`config.mk`:
```
export PLATFORM = ihp-sg13g2
export DESIGN_NAME = mod_74x165_tx
export DESIGN_NICKNAME = d
export VERILOG_FILES = /design/src/rtl/mod_74x165_tx.sv
export SDC_FILE = /design/constraint.sdc
export NUM_CORES = 1
export LEC_CHECK = 0
export BUFFER_PORTS_ARGS = -buffer_cell sg13g2_buf_2
export CELL_PAD_IN_SITES_DETAIL_PLACEMENT = 1
export CELL_PAD_IN_SITES_GLOBAL_PLACEMENT = 2
export CORE_MARGIN = 20
export CORE_UTILIZATION = 36
export CTS_CLUSTER_DIAMETER = 150
export DETAILED_ROUTE_END_ITERATION = 6
export PLACE_DENSITY = 0.86
export SETUP_SLACK_MARGIN = 0.2
export SLEW_MARGIN = 20
export SYNTH_ARGS = -nofsm -noshare
export SYNTH_HDL_FRONTEND = slang
export SYNTH_SLANG_ARGS = --single-unit
```
`constraint.sdc`:
```
create_clock -name CLK -period 1.3 [get_ports CLK]
set_clock_uncertainty 0.1 [all_clocks]
set_input_delay 0.13 -clock CLK [delete_from_list [all_inputs] [get_ports CLK]]
set_output_delay 0.13 -clock CLK [all_outputs]
set_load 0.01 [all_outputs]
```
`src/rtl/mod_74x165_tx.sv`:
```
// rtl/mod_74x165_tx.sv - 74x165-style parallel-in serial-out frame transmitter
//
// Loads a WIDTH-bit word on a LOAD/READY handshake and shifts it out MSB
// first on QH, with QH_N as its registered complement. The line idles high.
// DONE pulses for one cycle after the last bit of a frame. A LOAD seen in
// the DONE cycle starts the next frame immediately, so frames can run
// back-to-back with a single idle-high separator bit.
//
// Optional feature, enabled by defining MOD_74X165_TX_PARITY_EN:
//   an even-parity bit (XOR of the loaded word) is appended after bit 0,
//   which delays DONE by one bit time.
//
// Parameters:
//   WIDTH  data bits per frame (2..16)
//
// Ports:
//   CLK    in   rising-edge clock
//   RST    in   synchronous reset, active-high, overrides all other inputs
//   D      in   parallel data, bit WIDTH-1 is transmitted first
//   LOAD   in   load request, taken only while READY is high
//   INH    in   clock inhibit, freezes a frame in progress while high
//   READY  out  a LOAD on this cycle will be accepted
//   BUSY   out  a frame is being transmitted
//   QH     out  serial data, idles high
//   QH_N   out  complement of QH
//   DONE   out  one-cycle pulse after the final frame bit

module mod_74x165_tx #(
  parameter int WIDTH = 8
) (
  input  logic             CLK,
  input  logic             RST,
  input  logic [WIDTH-1:0] D,
  input  logic             LOAD,
  input  logic             INH,
  output logic             READY,
  output logic             BUSY,
  output logic             QH,
  output logic             QH_N,
  output logic             DONE
);

  // Wide enough to hold WIDTH itself, so the counter cannot wrap in a frame.
  localparam int CW = $clog2(WIDTH + 1);

  typedef enum logic [1:0] {
    S_IDLE  = 2'd0,
    S_SHIFT = 2'd1,
`ifdef MOD_74X165_TX_PARITY_EN
    S_PAR   = 2'd2,
`endif
    S_DONE  = 2'd3
  } state_t;

  state_t           state_q, state_d;
  logic [WIDTH-1:0] shift_q, shift_d;
  logic [CW-1:0]    count_q, count_d;
`ifdef MOD_74X165_TX_PARITY_EN
  logic             parity_q, parity_d;
`endif

  logic ready_q, ready_d;
  logic busy_q,  busy_d;
  logic qh_q,    qh_d;
  logic qh_n_q;
  logic done_q,  done_d;

  // Next-state logic.
  always_comb begin
    state_d  = state_q;
    shift_d  = shift_q;
    count_d  = count_q;
`ifdef MOD_74X165_TX_PARITY_EN
    parity_d = parity_q;
`endif

    case (state_q)
      // IDLE and DONE both present READY=1, so both accept a load. INH is
      // deliberately ignored here; it only freezes a frame already running.
      S_IDLE, S_DONE: begin
        if (LOAD) begin
          state_d  = S_SHIFT;
          shift_d  = D;
          count_d  = '0;
`ifdef MOD_74X165_TX_PARITY_EN
          parity_d = ^D;
`endif
        end else begin
          state_d = S_IDLE;
        end
      end

      S_SHIFT: begin
        if (!INH) begin
          shift_d = {shift_q[WIDTH-2:0], 1'b0};
          count_d = count_q + CW'(1);
          if (count_q == CW'(WIDTH - 1)) begin
`ifdef MOD_74X165_TX_PARITY_EN
            state_d = S_PAR;
`else
            state_d = S_DONE;
`endif
          end
        end
      end

`ifdef MOD_74X165_TX_PARITY_EN
      S_PAR: begin
        if (!INH) begin
          state_d = S_DONE;
        end
      end
`endif

      default: begin
        state_d = S_IDLE;
      end
    endcase
  end

  // Outputs are decoded from the next state so that they can be registered
  // and still line up with the state they describe.
  always_comb begin
    ready_d = 1'b1;
    busy_d  = 1'b0;
    qh_d    = 1'b1;
    done_d  = 1'b0;

    case (state_d)
      S_SHIFT: begin
        ready_d = 1'b0;
        busy_d  = 1'b1;
        qh_d    = shift_d[WIDTH-1];
      end
`ifdef MOD_74X165_TX_PARITY_EN
      S_PAR: begin
        ready_d = 1'b0;
        busy_d  = 1'b1;
        qh_d    = parity_d;
      end
`endif
      S_DONE: begin
        done_d = 1'b1;
      end
      default: begin
      end
    endcase
  end

  always_ff @(posedge CLK) begin
    if (RST) begin
      state_q  <= S_IDLE;
      shift_q  <= '0;
      count_q  <= '0;
`ifdef MOD_74X165_TX_PARITY_EN
      parity_q <= 1'b0;
`endif
      ready_q  <= 1'b1;
      busy_q   <= 1'b0;
      qh_q     <= 1'b1;
      qh_n_q   <= 1'b0;
      done_q   <= 1'b0;
    end else begin
      state_q  <= state_d;
      shift_q  <= shift_d;
      count_q  <= count_d;
`ifdef MOD_74X165_TX_PARITY_EN
      parity_q <= parity_d;
`endif
      ready_q  <= ready_d;
      busy_q   <= busy_d;
      qh_q     <= qh_d;
      // Separate flop rather than an inverter so QH_N is a true register
      // output that is guaranteed complementary to QH on every cycle.
      qh_n_q   <= ~qh_d;
      done_q   <= done_d;
    end
  end

  assign READY = ready_q;
  assign BUSY  = busy_q;
  assign QH    = qh_q;
  assign QH_N  = qh_n_q;
  assign DONE  = done_q;

endmodule

```
`ihp-sg13g2_excerpts/config.mk`:
```
# Some lines of ihp-sg13g2/config.mk
# The design's config.mk overrides what is set with ?=.
export DONT_USE_CELLS += \
sg13g2_lgcp_1 \
sg13g2_sighold \
sg13g2_slgcp_1 \
sg13g2_dfrbp_2
export IO_PLACER_V ?= Metal2
export IO_PLACER_H ?= Metal3
export CORE_MARGIN ?= 17.5
export PLACE_DENSITY ?= 0.65
export MIN_ROUTING_LAYER    ?= Metal2
export MAX_ROUTING_LAYER    ?= Metal5
```
`ihp-sg13g2_excerpts/tech.lef`:
```
# Some lines of ihp-sg13g2/lef/sg13g2_tech.lef
LAYER Metal1
  TYPE ROUTING ;
  DIRECTION HORIZONTAL ;
  PITCH 0.42 ;
  WIDTH 0.16 ;
END Metal1
LAYER Metal2
  TYPE ROUTING ;
  DIRECTION VERTICAL ;
  PITCH 0.48 ;
  WIDTH 0.20 ;
END Metal2
LAYER Metal3
  TYPE ROUTING ;
  DIRECTION HORIZONTAL ;
  PITCH 0.42 ;
  WIDTH 0.20 ;
END Metal3
LAYER Metal4
  TYPE ROUTING ;
  DIRECTION VERTICAL ;
  PITCH 0.48 ;
  WIDTH 0.20 ;
END Metal4
LAYER Metal5
  TYPE ROUTING ;
  DIRECTION HORIZONTAL ;
  PITCH 0.42 ;
  WIDTH 0.20 ;
END Metal5
# Some lines of ihp-sg13g2/lef/sg13g2_stdcell.lef
SITE CoreSite
  CLASS CORE ;
  SIZE 0.48 BY 3.78 ;
END CoreSite
```
`ihp-sg13g2_excerpts/setRC.tcl`:
```
# Some lines of ihp-sg13g2/setRC.tcl
# Resistance in kohm and capacitance in pF, per um of wire. Final timing uses extracted values instead.
set_layer_rc -layer Metal2 -resistance 2.53519E-03 -capacitance 1.69121E-04
set_layer_rc -layer Metal3 -resistance 1.54329E-03 -capacitance 1.82832E-04
set_layer_rc -layer Metal4 -resistance 6.31424E-04 -capacitance 1.66454E-04
set_layer_rc -layer Metal5 -resistance 6.84051E-04 -capacitance 8.57431E-05
set_wire_rc -signal -resistance 2.07259E-03 -capacitance 1.73072E-04
set_wire_rc -clock -resistance 2.48603E-03 -capacitance 1.44812E-04
```
`ihp-sg13g2_excerpts/cells.lib`:
```
/* Excerpt of the cell library that the flow read, with its values unchanged. Cells: for some kinds
   of gate, the type with the most total area after synthesis (run 1). It also covers part of the
   worst setup path after synthesis (run 1). Delay tables are given for some arcs of that path, cut
   to the rows and columns near its slews and loads. Of an arc's conditions, only those that set its
   delay on the path are kept. Everything else is left out. */
/* ihp-sg13g2/lib/sg13g2_stdcell_typ_1p20V_25C.lib */
library (sg13g2_stdcell_typ_1p20V_25C) {
  delay_model : table_lookup;
  capacitive_load_unit (1,pf);
  leakage_power_unit : "1pW";
  time_unit : "1ns";
  voltage_unit : "1V";
  nom_temperature : 25;
  nom_voltage : 1.2;
  operating_conditions (sg13g2_stdcell_typ_1p20V_25C) {
    process : 1;
    temperature : 25;
    voltage : 1.2;
  }
  lu_table_template (TIMING_DELAY_7x7ds1) {
    variable_1 : input_net_transition;
    variable_2 : total_output_net_capacitance;
  }
  cell (sg13g2_a221oi_1) {
    area : 14.5152;
    pin (Y) {
      direction : "output";
      function : "!((A1*A2)+(B1*B2)+C1)";
      max_capacitance : 0.3;
      timing () {
        related_pin : "A2";
        timing_sense : negative_unate;
        timing_type : combinational;
        when : "(A1 * B1 * !B2 * !C1)";
        cell_rise (TIMING_DELAY_7x7ds1) {
          index_1 ("0.0186, 0.0966");
          index_2 ("0.001, 0.0234");
          values ( \
            "0.118621, 0.318279", \
            "0.148888, 0.349803" \
          );
        }
      }
    }
    pin (A1) {
      direction : "input";
      capacitance : 0.00296655;
      rise_capacitance : 0.00294125;
      fall_capacitance : 0.00299185;
    }
    pin (A2) {
      direction : "input";
      capacitance : 0.00300247;
      rise_capacitance : 0.00305076;
      fall_capacitance : 0.00295419;
    }
    pin (B1) {
      direction : "input";
      capacitance : 0.00292453;
      rise_capacitance : 0.00291621;
      fall_capacitance : 0.00293285;
    }
    pin (B2) {
      direction : "input";
      capacitance : 0.00302059;
      rise_capacitance : 0.00308525;
      fall_capacitance : 0.00295594;
    }
    pin (C1) {
      direction : "input";
      capacitance : 0.0028559;
      rise_capacitance : 0.00293337;
      fall_capacitance : 0.00277843;
    }
  }
  cell (sg13g2_a22oi_1) {
    area : 10.8486;
    cell_leakage_power : 138.865;
    pin (Y) {
      direction : "output";
      function : "!((A1*A2)+(B1*B2))";
      max_capacitance : 0.3;
    }
    pin (A1) {
      direction : "input";
      capacitance : 0.00310361;
      rise_capacitance : 0.00308057;
      fall_capacitance : 0.00312665;
    }
    pin (A2) {
      direction : "input";
      capacitance : 0.00309569;
      rise_capacitance : 0.00314706;
      fall_capacitance : 0.00304433;
    }
    pin (B1) {
      direction : "input";
      capacitance : 0.00303787;
      rise_capacitance : 0.00317505;
      fall_capacitance : 0.0029007;
    }
    pin (B2) {
      direction : "input";
      capacitance : 0.00301539;
      rise_capacitance : 0.00307879;
      fall_capacitance : 0.002952;
    }
  }
  cell (sg13g2_and2_1) {
    area : 9.072;
    pin (X) {
      direction : "output";
      function : "(A*B)";
      max_capacitance : 0.3;
      timing () {
        related_pin : "B";
        timing_sense : positive_unate;
        timing_type : combinational;
        cell_fall (TIMING_DELAY_7x7ds1) {
          index_1 ("0.0186, 0.0966");
          index_2 ("0.001, 0.0234");
          values ( \
            "0.0614448, 0.117965", \
            "0.0973659, 0.155017" \
          );
        }
      }
    }
    pin (A) {
      direction : "input";
      capacitance : 0.00254256;
      rise_capacitance : 0.00254437;
      fall_capacitance : 0.00254074;
    }
    pin (B) {
      direction : "input";
      capacitance : 0.00253612;
      rise_capacitance : 0.0025895;
      fall_capacitance : 0.00248274;
    }
  }
  cell (sg13g2_buf_8) {
    area : 23.5872;
    pin (X) {
      direction : "output";
      function : "A";
      max_capacitance : 2.4;
      timing () {
        related_pin : "A";
        timing_sense : positive_unate;
        timing_type : combinational;
        cell_fall (TIMING_DELAY_7x7ds1) {
          index_1 ("0.0186, 0.0966");
          index_2 ("0.001, 0.1872");
          values ( \
            "0.0630408, 0.128584", \
            "0.100198, 0.166951" \
          );
        }
      }
    }
    pin (A) {
      direction : "input";
      capacitance : 0.00856578;
      rise_capacitance : 0.00870885;
      fall_capacitance : 0.00842272;
    }
  }
  cell (sg13g2_dfrbpq_1) {
    area : 48.9888;
    cell_leakage_power : 510.516;
    pin (Q) {
      direction : "output";
      function : "IQ";
      max_capacitance : 0.3;
      timing () {
        related_pin : "CLK";
        timing_sense : non_unate;
        timing_type : rising_edge;
        cell_fall (TIMING_DELAY_7x7ds1) {
          index_1 ("0.0186, 0.0966");
          index_2 ("0.001, 0.0234, 0.039");
          values ( \
            "0.154285, 0.209118, 0.243731", \
            "0.191894, 0.246853, 0.281603" \
          );
        }
      }
    }
    pin (CLK) {
      direction : "input";
      capacitance : 0.00276968;
      rise_capacitance : 0.00296935;
      fall_capacitance : 0.00253673;
    }
    pin (D) {
      direction : "input";
      capacitance : 0.00141962;
      rise_capacitance : 0.00140953;
      fall_capacitance : 0.00142972;
    }
    pin (RESET_B) {
      direction : "input";
      capacitance : 0.00508666;
      rise_capacitance : 0.00509659;
      fall_capacitance : 0.00507838;
    }
    ff (IQ,IQN) {
      clear : "RESET_B'";
      clocked_on : "CLK";
      next_state : "D";
    }
  }
  cell (sg13g2_nand2_1) {
    area : 7.2576;
    cell_leakage_power : 81.2456;
    pin (Y) {
      direction : "output";
      function : "!(A*B)";
      max_capacitance : 0.3;
    }
    pin (A) {
      direction : "input";
      capacitance : 0.00288593;
      rise_capacitance : 0.00292764;
      fall_capacitance : 0.00284422;
    }
    pin (B) {
      direction : "input";
      capacitance : 0.00297812;
      rise_capacitance : 0.00309603;
      fall_capacitance : 0.0028602;
    }
  }
  cell (sg13g2_xnor2_1) {
    area : 14.5152;
    pin (Y) {
      direction : "output";
      function : "!(A^B)";
      max_capacitance : 0.3;
      timing () {
        related_pin : "B";
        timing_sense : positive_unate;
        timing_type : combinational;
        when : "A";
        cell_fall (TIMING_DELAY_7x7ds1) {
          index_1 ("0.0186, 0.0966");
          index_2 ("0.001, 0.0234");
          values ( \
            "0.0719399, 0.16319", \
            "0.103958, 0.197621" \
          );
        }
      }
    }
    pin (A) {
      direction : "input";
      capacitance : 0.00562179;
      rise_capacitance : 0.00565498;
      fall_capacitance : 0.0055886;
    }
    pin (B) {
      direction : "input";
      capacitance : 0.00508831;
      rise_capacitance : 0.00510961;
      fall_capacitance : 0.00506701;
    }
  }
}
```
# ---- Cells and area after synthesis (run 1), for the excerpt's cell types
# cell count total_area_um2
set synth_cells_by_type {}
lappend synth_cells_by_type {dfrbpq_1 18 881.8}
lappend synth_cells_by_type {a22oi_1 8 86.8}
lappend synth_cells_by_type {nand2_1 11 79.8}
lappend synth_cells_by_type {buf_8 1 23.6}
lappend synth_cells_by_type {and2_1 2 18.1}
lappend synth_cells_by_type {a221oi_1 1 14.5}
lappend synth_cells_by_type {xnor2_1 1 14.5}
lappend synth_cells_by_type {{other types (17)} 37 350.2}
lappend synth_cells_by_type {{all cells} 79 1469.4}

# ---- Slew, load and delay along the worst setup path after synthesis (run 1)
# No wires, ideal clock.
dict set report synth_launch {
  path_kind {flip-flop to flip-flop}
  launch_clock_arrival_ns 0.0000
}
# cell pins edge_in_out input_transition_ns fanout load_cap_pF arc_delay_ns
set synth_arcs {}
lappend synth_arcs {dfrbpq_1 {CLK to Q} {rise to fall} 0.0000 5 0.0257 0.2052}
lappend synth_arcs {xnor2_1 {B to Y} {fall to fall} 0.0855 3 0.0082 0.1296}
lappend synth_arcs {and2_1 {B to X} {fall to fall} 0.0712 1 0.0084 0.1046}
lappend synth_arcs {buf_8 {A to X} {fall to fall} 0.0380 8 0.0241 0.0804}
lappend synth_arcs {a221oi_1 {A2 to Y} {fall to rise} 0.0252 3 0.0085 0.1878}
lappend synth_arcs {and2_1 {A to X} {rise to rise} 0.1739 1 0.0014 0.1209}
dict set report synth_capture {
  arrival_time_ns 0.8285
  t_required_ns 1.0824
  path_slack_ns 0.2538
}

==> impl_metrics.csv, run 1 <==
group,metric,value,unit
run_status,outcome,"complete, no violations",
power_and_ir_drop,peakVddDrop,3600,uV
sta,rsz0062_at_grt,"yes",
cells_and_area,diodes,0,
clock_tree,tritoncts,"built",
floorplan,core,3830,sq um
cells_and_area,final_area,1870,sq um
routing,finalWirelength,2650,microns
floorplan,fp.dieW,104,microns
cells_and_area,multi_input_area,532,sq um
sta,relSlewSlack,90.3,%
floorplan,ios,17,
power_and_ir_drop,powerDensity,575,nW/um^2
placed_design,portBuffers,16,
yosys,ys_seq_elements,18,
yosys,syn_inst,79,
routing,via_count,624,
floorplan,num_tap_cells,0,
min_path,hp-class,"in -> reg",
yosys,ys_warn_count,1,
yosys,synth_area,1470,sq um
sta,period_needed,1090,ps
yosys,synth_common_cells,"18 x dfrbpq_1, 11 x nand2_1, 8 x a21oi_1, 8 x a22oi_1, 6 x nor2_1",
yosys,seq_area_frac_synth,60.0,%
floorplan,die-area,10800,sq um
routing,viasPerCell,4.95,
yosys,synth.area.top_cells,"dfrbpq_1 60%, a22oi_1 5.9%, nand2_1 5.4%",
routing,drc_errors,0,
worst_setup_path,critPathKind,"reg -> reg",
yosys,ys_types,24,
clock_tree,cts.sinks,18,
clock_tree,clockRootBuffer,"buf_2",
routing,wl_per_cell,21.0,microns
sta,setup_violations,0,
sta,tns,0,ps
clock_tree,cts.clk_slew.worst_paths,60,ps
cells_and_area,fillCellCount,277,
clock_tree,htreeDepth,2,
routing,first_pass_iters,2,
sta,fin_crit_sh,83.8,%
yosys,synth_top_cell_by_area,"dfrbpq_1",
sta,maxSlewViolCount,0,
sta,drv_fanout,0,
cells_and_area,drive_gt1_share,23.8,%
sta,fmax,918,MHz
global_routing,first_global_vias,717,
worst_setup_path,crit_path_end_kind,"flip-flop",
floorplan,initial_utilization,38.4,%
cells_and_area,final_cells,126,
worst_setup_path,cp_max_fo,4,
placed_design,place_hpwl,2030,microns
power_and_ir_drop,total_leakage_power,117,nW
flow_run,maxCapViolCount,0,
worst_setup_path,cp.arrival,1060,ps
cells_and_area,area_growth,27.3,%
global_routing,grt_pass1_wl,4300,microns
clock_tree,clock_latency,190,ps
clock_tree,cts_buffers,5,
clock_tree,clockBufferDepth,2,
placed_design,postPlaceCellArea,1710,sq um
routing,ant_nets,0,
sta,hold_viol_final,0,
global_routing,antenna_found_initial,0,
sta,worstMarginPinSlew,243,ps
yosys,yosys_most_used_dff,"dfrbpq_1",
floorplan,fp.dieH,104,microns
cells_and_area,fin_nets,138,
global_routing,grt_max_degree,9,
worst_setup_path,startpoint_type,"flip-flop",
cells_and_area,fin_util,48.8,%
global_routing,track_usage,3.71,%
routing,drt_first_iter_violations,9,
placed_design,dpl.cell_count,112,
yosys,yosysTopAreaCellShare,60.0,%
floorplan,row_count,16,
yosys,syn_area_per_cell,18.6,sq um
global_routing,gr-total-overflow,0,
worst_setup_path,cp_data_required_time,1270,ps
placed_design,place_congestion,0.478,
cells_and_area,seqCellArea,885,sq um
yosys,synth_most_common_cell,"dfrbpq_1",
[cells in the final DEF, fill, tap and decap left out, drive strengths merged, types with 3 or more instances in the layout]
| cell | count |
|---|---|
| buf | 30 |
| tiehi | 18 |
| dfrbpq | 18 |
| nand2 | 11 |
| a21oi | 8 |
| a22oi | 8 |
| nor2 | 6 |
| inv | 5 |
| nand2b | 4 |
| nand3 | 3 |
[cell families (layout without fill, tap and decap cells)]
group,count (synthesis),after routing,synth area share [%]
AO/OA/AOI/OAI,19,19,13.1
AND/OR/NAND/NOR,31,31,17.7
XOR/XNOR,2,2,1.98
other,1,18,0.494
multiplexers,2,2,2.59
flip-flops,18,18,60.0
buffers and inverters,6,36,4.20
[flip-flops by register name (all words and copies together), names as in the netlist]
signal,count
shift_q,8
count_q,4
state_q,2
BUSY,1
QH,1
QH_N,1
READY,1
[worst max-delay path, stage by stage, from the launching register on]
cell	delay [ps]
dfrbpq_2	220
xnor2_1	130
a22oi_1	120
a221oi_1	250
buf_1	130
nor2_2	30
[area by class of cell]
| class | instances | area share, % |
|---|---|---|
| Tie cell | 18 | 6.98 |
| Clock inverter | 2 | 0.582 |
| Clock buffer | 5 | 2.42 |
| Sequential cell | 18 | 47.3 |
| Inverter | 3 | 0.873 |
| Timing Repair Buffer | 26 | 13.4 |
| Multi-Input combinational cell | 54 | 28.4 |
[worst paths after layout]
path              start    endpoint  slack, ps  cells past startpoint
max          state_q[0]  shift_q[7]        210                      5
min                D[0]  shift_q[0]         10                      3
max reg2reg  state_q[0]  shift_q[7]        210                      5
min reg2reg  shift_q[4]  shift_q[4]        210                      2
[layer usage]
metal | vias to the layer above | routed length (microns) | global-route usage [%] | part of all wire, %
Metal5 | - | 0 | 0 | 0
Metal1 | 362 | - | - | -
Metal2 | 260 | 1550 | 9.84 | 59
Metal4 | 0 | 10 | 0 | 0.38
Metal3 | 2 | 1080 | 5.58 | 41
[power by group]
part           total [mW]  switching [mW]  internal, mW
registers           0.781         0.00806         0.773
clock network       0.205           0.124        0.0811
logic              0.0895          0.0471        0.0423
total                1.08           0.179         0.896
[through the flow]
stage | hold WS (ps) | total power [mW] | setup WS [ps]
2_1_floorplan | 82.7 | 0.842 | 254
3_3_place_gp | 189 | 0.868 | 195
3_5_place_dp | 198 | 0.869 | 152
4_1_cts | 7.51 | 1.08 | 203
5_1_grt | 2.88 | 1.12 | 150
6_report | 11.3 | 1.08 | 210
[timing repair]
item                       4_1_cts  5_1_grt
setup endpoints to repair        8       11
hold buffers                     1        0
pin swaps                        3        3
gates resized for setup          1        4
hold endpoints to repair         3        0
setup buffers                    3        3
Note: power is estimated with default switching activity, not from simulation.
==> run 2: changes to the inputs <==
==> constraint.sdc (replaced) <==
create_clock -name CLK -period 1.1 [get_ports CLK]
set_clock_uncertainty 0.1 [all_clocks]
set_input_delay 0.11 -clock CLK [delete_from_list [all_inputs] [get_ports CLK]]
set_output_delay 0.11 -clock CLK [all_outputs]
set_load 0.01 [all_outputs]
==> run 2 against run 1 <==
  * The run now ends with setup timing unresolved
  * Critical path type unchanged
  * Die area unchanged
  * Non-clock buffer count grew 13
  * Maximum frequency fell by 1.0%
  * Critical endpoint is now QH_N
==> impl_metrics.csv, run 2 (synthesis results as in run 1) <==
group,metric,value,unit
sta,holdWs,30.7,ps
cells_and_area,reg.largest.list,"shift_q: 8 flops, count_q: 4 flops, state_q: 2 flops",
min_path,holdPathEnd,"shift_q[4]",
sta,fmax,908,MHz
global_routing,antenna_found_initial,0,
min_path,hp-class,"in -> reg",
sta,drv_fanout,0,
sta,fin_crit_sh,100,%
power_and_ir_drop,total_leakage_power,109,nW
global_routing,gr-total-overflow,0,
worst_setup_path,startpoint_type,"flip-flop",
routing,viasPerCell,4.99,
clock_tree,clockBufferDepth,2,
floorplan,core,3830,sq um
sta,relSlewSlack,92.3,%
min_path,hold_depth,3,
cells_and_area,largest_register_ffs,8,
global_routing,metal2_usage,12.8,%
clock_tree,htreeDepth,2,
global_routing,grt_max_degree,9,
placed_design,place_congestion,0.478,
floorplan,num_tap_cells,0,
clock_tree,clock_latency,200,ps
cells_and_area,top_register,"shift_q",
routing,ant_nets,0,
cells_and_area,most-common-layout-cells,"30 x buf_2, 18 x tiehi, 16 x dfrbpq_1, 10 x buf_1",
cells_and_area,fin_util,53.2,%
sta,maxSlewViolCount,0,
routing,finalWirelength,3190,microns
worst_setup_path,cp.arrival,1070,ps
clock_tree,cts_buffers,5,
placed_design,portBuffers,16,
sta,setup_violations,1,
global_routing,use_metal4,0.228,%
routing,drc_errors,0,
sta,layout_setup_ws,-0.873,ps
cells_and_area,diodes,0,
floorplan,row_count,16,
sta,worstMarginPinSlew,194,ps
min_path,hold_start,"D[4]",
global_routing,first_global_vias,733,
sta,hold_viol_final,0,
worst_setup_path,reg2reg_to,"QH_N",
power_and_ir_drop,powerDensity,643,nW/um^2
worst_setup_path,critPathKind,"reg -> reg",
routing,wl_per_cell,22.9,microns
cells_and_area,drive_gt1_share,34.5,%
worst_setup_path,reg2reg_slack,-0.9,ps
worst_setup_path,rr_startpoint,"state_q[1]",
global_routing,grt_pass1_wl,4870,microns
floorplan,die-area,10800,sq um
routing,first_pass_iters,4,
clock_tree,cts.clk_slew.worst_paths,70,ps
routing,drt_first_iter_violations,29,
cells_and_area,layout_commonest_cell,"buf_2",
flow_run,maxCapViolCount,0,
routing,via_count,693,
placed_design,dpl.cell_count,114,
worst_setup_path,cp_max_fo,5,
worst_setup_path,crit_path_end_kind,"flip-flop",
sta,rsz0062_at_grt,"yes",
floorplan,fp.dieW,104,microns
run_status,violations,"setup timing",
cells_and_area,fin_nets,151,
placed_design,place_hpwl,2170,microns
floorplan,initial_utilization,38.4,%
run_status,outcome,"finished with violations",
global_routing,use_metal3,5.48,%
global_routing,grt.busiest_layer,"Metal2",
power_and_ir_drop,peakVddDrop,7490,uV
clock_tree,clockRootBuffer,"buf_2",
sta,period_needed,1100,ps
global_routing,track_usage,4.36,%
cells_and_area,final_cells,139,
worst_setup_path,cp_data_required_time,1070,ps
cells_and_area,area_growth,38.6,%
sta,tns,-0.873,ps
clock_tree,cts.sinks,18,
worst_setup_path,reg2regPathDepth,6,
floorplan,ios,17,
floorplan,fp.dieH,104,microns
power_and_ir_drop,finalPower,1.31,mW
clock_tree,tritoncts,"built",
-- run 2: worst max-delay path: stages (launching register included) --
cell	delay, ps
dfrbpq_2	210
buf_2	80
nor2b_2	80
a22oi_1	130
a221oi_1	170
buf_2	130
and2_1	90
-- run 2: layout make-up --
cell class | count | area [sq um]
timing repair buffer | 39 | 370
inverter | 3 | 16.3
clock buffer | 5 | 45.4
tie | 18 | 131
fill | 265 | 1790
clock inverter | 2 | 10.9
multi-input combinational | 54 | 579
sequential | 18 | 885
-- run 2: through the flow --
step / setup slack (ps) / cell area, sq um
after floorplan: 88.3 / 1600
after global placement: 71.4 / 1740
after detailed placement: 10.0 / 1740
after CTS: 58.3 / 1950
after global routing: -49.1 / 2040
final: -0.873 / 2040
-- run 2: worst max-delay path by stage --
stage                from         end  slack (ps)  cells after the start
2_1_floorplan  state_q[0]        QH_N          90                      5
5_1_grt        state_q[1]        QH_N         -50                      6
6_report       state_q[1]        QH_N        -0.9                      6
3_3_place_gp   state_q[0]  count_q[0]          70                      5
3_5_place_dp   state_q[1]  shift_q[1]          10                      5
4_1_cts        state_q[1]  count_q[0]          60                      5
-- run 2: per-layer routing --
layer,wire [microns],part of all wire (%)
Metal4,44,1.4
Metal3,1180,37
Metal5,0,0
Metal2,1960,62
-- run 2: power breakdown --
group | switching, mW | internal [mW]
Sequential | 0.00999 | 0.912
Combinational | 0.0681 | 0.0668
Clock | 0.156 | 0.0961
-- run 2: repair_timing --
item,in CTS,in global routing
pin swaps,4,11
hold buffers,2,0
endpoints found under the hold margin,2,0
setup buffers,10,6
gates resized for setup,9,13
endpoints found under the setup margin,17,17
==> run 3: changes to the inputs <==
--- a/config.mk
+++ b/config.mk
@@ -8,7 +8,7 @@
 export BUFFER_PORTS_ARGS = -buffer_cell sg13g2_buf_2
 export CELL_PAD_IN_SITES_DETAIL_PLACEMENT = 1
 export CELL_PAD_IN_SITES_GLOBAL_PLACEMENT = 2
-export CORE_MARGIN = 20
+export CORE_MARGIN = 35
 export CORE_UTILIZATION = 36
 export CTS_CLUSTER_DIAMETER = 150
 export DETAILED_ROUTE_END_ITERATION = 6
==> run 3 against run 2 <==
  * The flow now finishes without violations
  * Final cell count is 2.9% lower
  * Flip-flop and latch count stayed put
  * Power is 2.1% lower
  * Die area is 66% higher
  * First-iteration DRC count is 24% higher
  * Largest cell class unchanged
==> impl_metrics.csv, run 3 (synthesis results as in run 1) <==
group,metric,value,unit
run_status,outcome,"complete, no violations",
cells_and_area,diodes,0,
sta,relSlewSlack,91.0,%
routing,wl_metal3,1200,microns
clock_tree,cts_buffers,5,
placed_design,place_congestion,0.494,
global_routing,antenna_found_initial,0,
sta,period_needed,1030,ps
floorplan,fp.dieW,134,microns
worst_setup_path,crit_path_max_incr_delay,210,ps
routing,wl_per_cell,22.3,microns
sta,tns,0,ps
floorplan,die-area,17900,sq um
worst_setup_path,rr_startpoint,"state_q[0]",
worst_setup_path,cp_data_required_time,1060,ps
placed_design,postPlaceCellArea,1730,sq um
routing,wirelength_metal2,1790,microns
power_and_ir_drop,total_leakage_power,114,nW
sta,hold_viol_final,0,
cells_and_area,fillCellCount,268,
clock_tree,tritoncts,"built",
global_routing,gr-total-overflow,0,
worst_setup_path,crit_path_cell_trace,"xnor2_1 > a22oi_1 > buf_4 > mux2_2 > nor2b_1",
clock_tree,htreeDepth,2,
worst_setup_path,critPathKind,"reg -> reg",
cells_and_area,reg.largest.list,"shift_q: 8 flops, count_q: 4 flops, state_q: 2 flops",
sta,setup_violations,0,
min_path,hold_start,"RST",
global_routing,grt_max_degree,9,
cells_and_area,largest_register_ffs,8,
clock_tree,cts.sinks,18,
placed_design,place_hpwl,2250,microns
worst_setup_path,crit_slowest_cell,"dfrbpq_2",
worst_setup_path,reg2regPathDepth,5,
cells_and_area,drive_gt1_share,30.4,%
cells_and_area,final_area,1990,sq um
floorplan,row_count,16,
worst_setup_path,reg2reg_to,"count_q[0]",
clock_tree,cts.clk_slew.worst_paths,60,ps
worst_setup_path,cp.buffers_inverters,1,
routing,via_count,666,
placed_design,portBuffers,16,
min_path,hp-class,"in -> reg",
cells_and_area,most-common-layout-cells,"23 x buf_2, 18 x tiehi, 13 x dfrbpq_1, 12 x buf_1, 8 x a22oi_1",
worst_setup_path,cp_max_fo,8,
min_path,hold_depth,2,
power_and_ir_drop,powerDensity,643,nW/um^2
floorplan,num_tap_cells,0,
routing,drc_errors,0,
global_routing,track_usage,2.34,%
routing,finalWirelength,3010,microns
global_routing,grt_pass1_wl,4570,microns
routing,first_pass_iters,2,
worst_setup_path,reg2reg_slack,70,ps
sta,maxSlewViolCount,0,
worst_setup_path,cp.arrival,990,ps
cells_and_area,fin_nets,147,
routing,viasPerCell,4.93,
power_and_ir_drop,peakVddDrop,2010,uV
sta,fmax,975,MHz
cells_and_area,layout_commonest_cell,"buf_2",
routing,drt_first_iter_violations,36,
worst_setup_path,crit_path_end_kind,"flip-flop",
sta,fin_crit_sh,93.2,%
flow_run,maxCapViolCount,0,
floorplan,fp.dieH,134,microns
cells_and_area,area_growth,35.6,%
sta,rsz0062_at_grt,"yes",
floorplan,core,3860,sq um
worst_setup_path,startpoint_type,"flip-flop",
min_path,holdPathEnd,"BUSY",
clock_tree,clockRootBuffer,"buf_2",
floorplan,ios,17,
routing,ant_nets,0,
routing,wl_metal4,13,microns
worst_setup_path,critical_path.top_delay_family,"flip-flops",
sta,drv_fanout,0,
clock_tree,clockBufferDepth,2,
clock_tree,clock_latency,180,ps
global_routing,first_global_vias,735,
sta,worstMarginPinSlew,226,ps
cells_and_area,top_register,"shift_q",
floorplan,initial_utilization,38.1,%
-- run 3: per-stage QoR --
step / setup slack (ps) / utilization [%] / cells / hold WS [ps] / power [mW]
floorplan: 88.3 / - / 96 / 62.7 / 0.996
global placement: 52.1 / 44.7 / 113 / 187 / 1.03
detailed placement: 37.0 / 44.7 / 113 / 191 / 1.03
CTS: 88.4 / 50.1 / 129 / 33.4 / 1.28
global route: 20.7 / 51.6 / 135 / 28.4 / 1.33
finish: 74.9 / 51.6 / 135 / 30.2 / 1.28
-- run 3: final cells by class --
type | instances | area, sq um | area share (%)
timing repair buffer | 35 | 337 | 16.9
clock buffer | 5 | 45.4 | 2.28
multi-input combinational | 54 | 561 | 28.1
inverter | 3 | 16.3 | 0.820
sequential | 18 | 891 | 44.7
tie | 18 | 131 | 6.56
clock inverter | 2 | 10.9 | 0.546
-- run 3: layer usage --
layer | part of all wire [%] | global-route usage (%) | vias up
Metal4 | 0.43 | 0 | 0
Metal1 | - | - | 378
Metal2 | 60 | 6.34 | 286
Metal3 | 40 | 3.36 | 2
Metal5 | 0 | 0 | -
-- run 3: worst register-to-register path, stage delays in order (launching register included) --
cell and delay, ps:
dfrbpq_2 210, xnor2_1 120, a22oi_1 120, buf_4 150, mux2_2 110, nor2b_1 100
-- run 3: what timing repair did --
action | CTS | global route
gates resized for setup | 13 | 5
endpoints found under the hold margin | 1 | 0
pin swaps | 9 | 7
setup endpoints to repair | 17 | 17
setup buffers | 6 | 6
hold buffers | 3 | 0
-- run 3: worst max-delay path by stage --
stage,from,end,slack (ps),cells after the start
6_report,state_q[0],count_q[0],70,5
5_1_grt,state_q[0],shift_q[7],20,5
4_1_cts,state_q[0],count_q[0],90,5
3_5_place_dp,state_q[0],count_q[0],40,5
3_3_place_gp,state_q[0],count_q[0],50,5
2_1_floorplan,state_q[0],QH_N,90,5
-- run 3: power by group --
| part | internal [mW] | switching [mW] | total, mW |
|---|---|---|---|
| clock network | 0.0959 | 0.142 | 0.238 |
| registers | 0.914 | 0.00959 | 0.924 |
| logic | 0.0592 | 0.0601 | 0.119 |
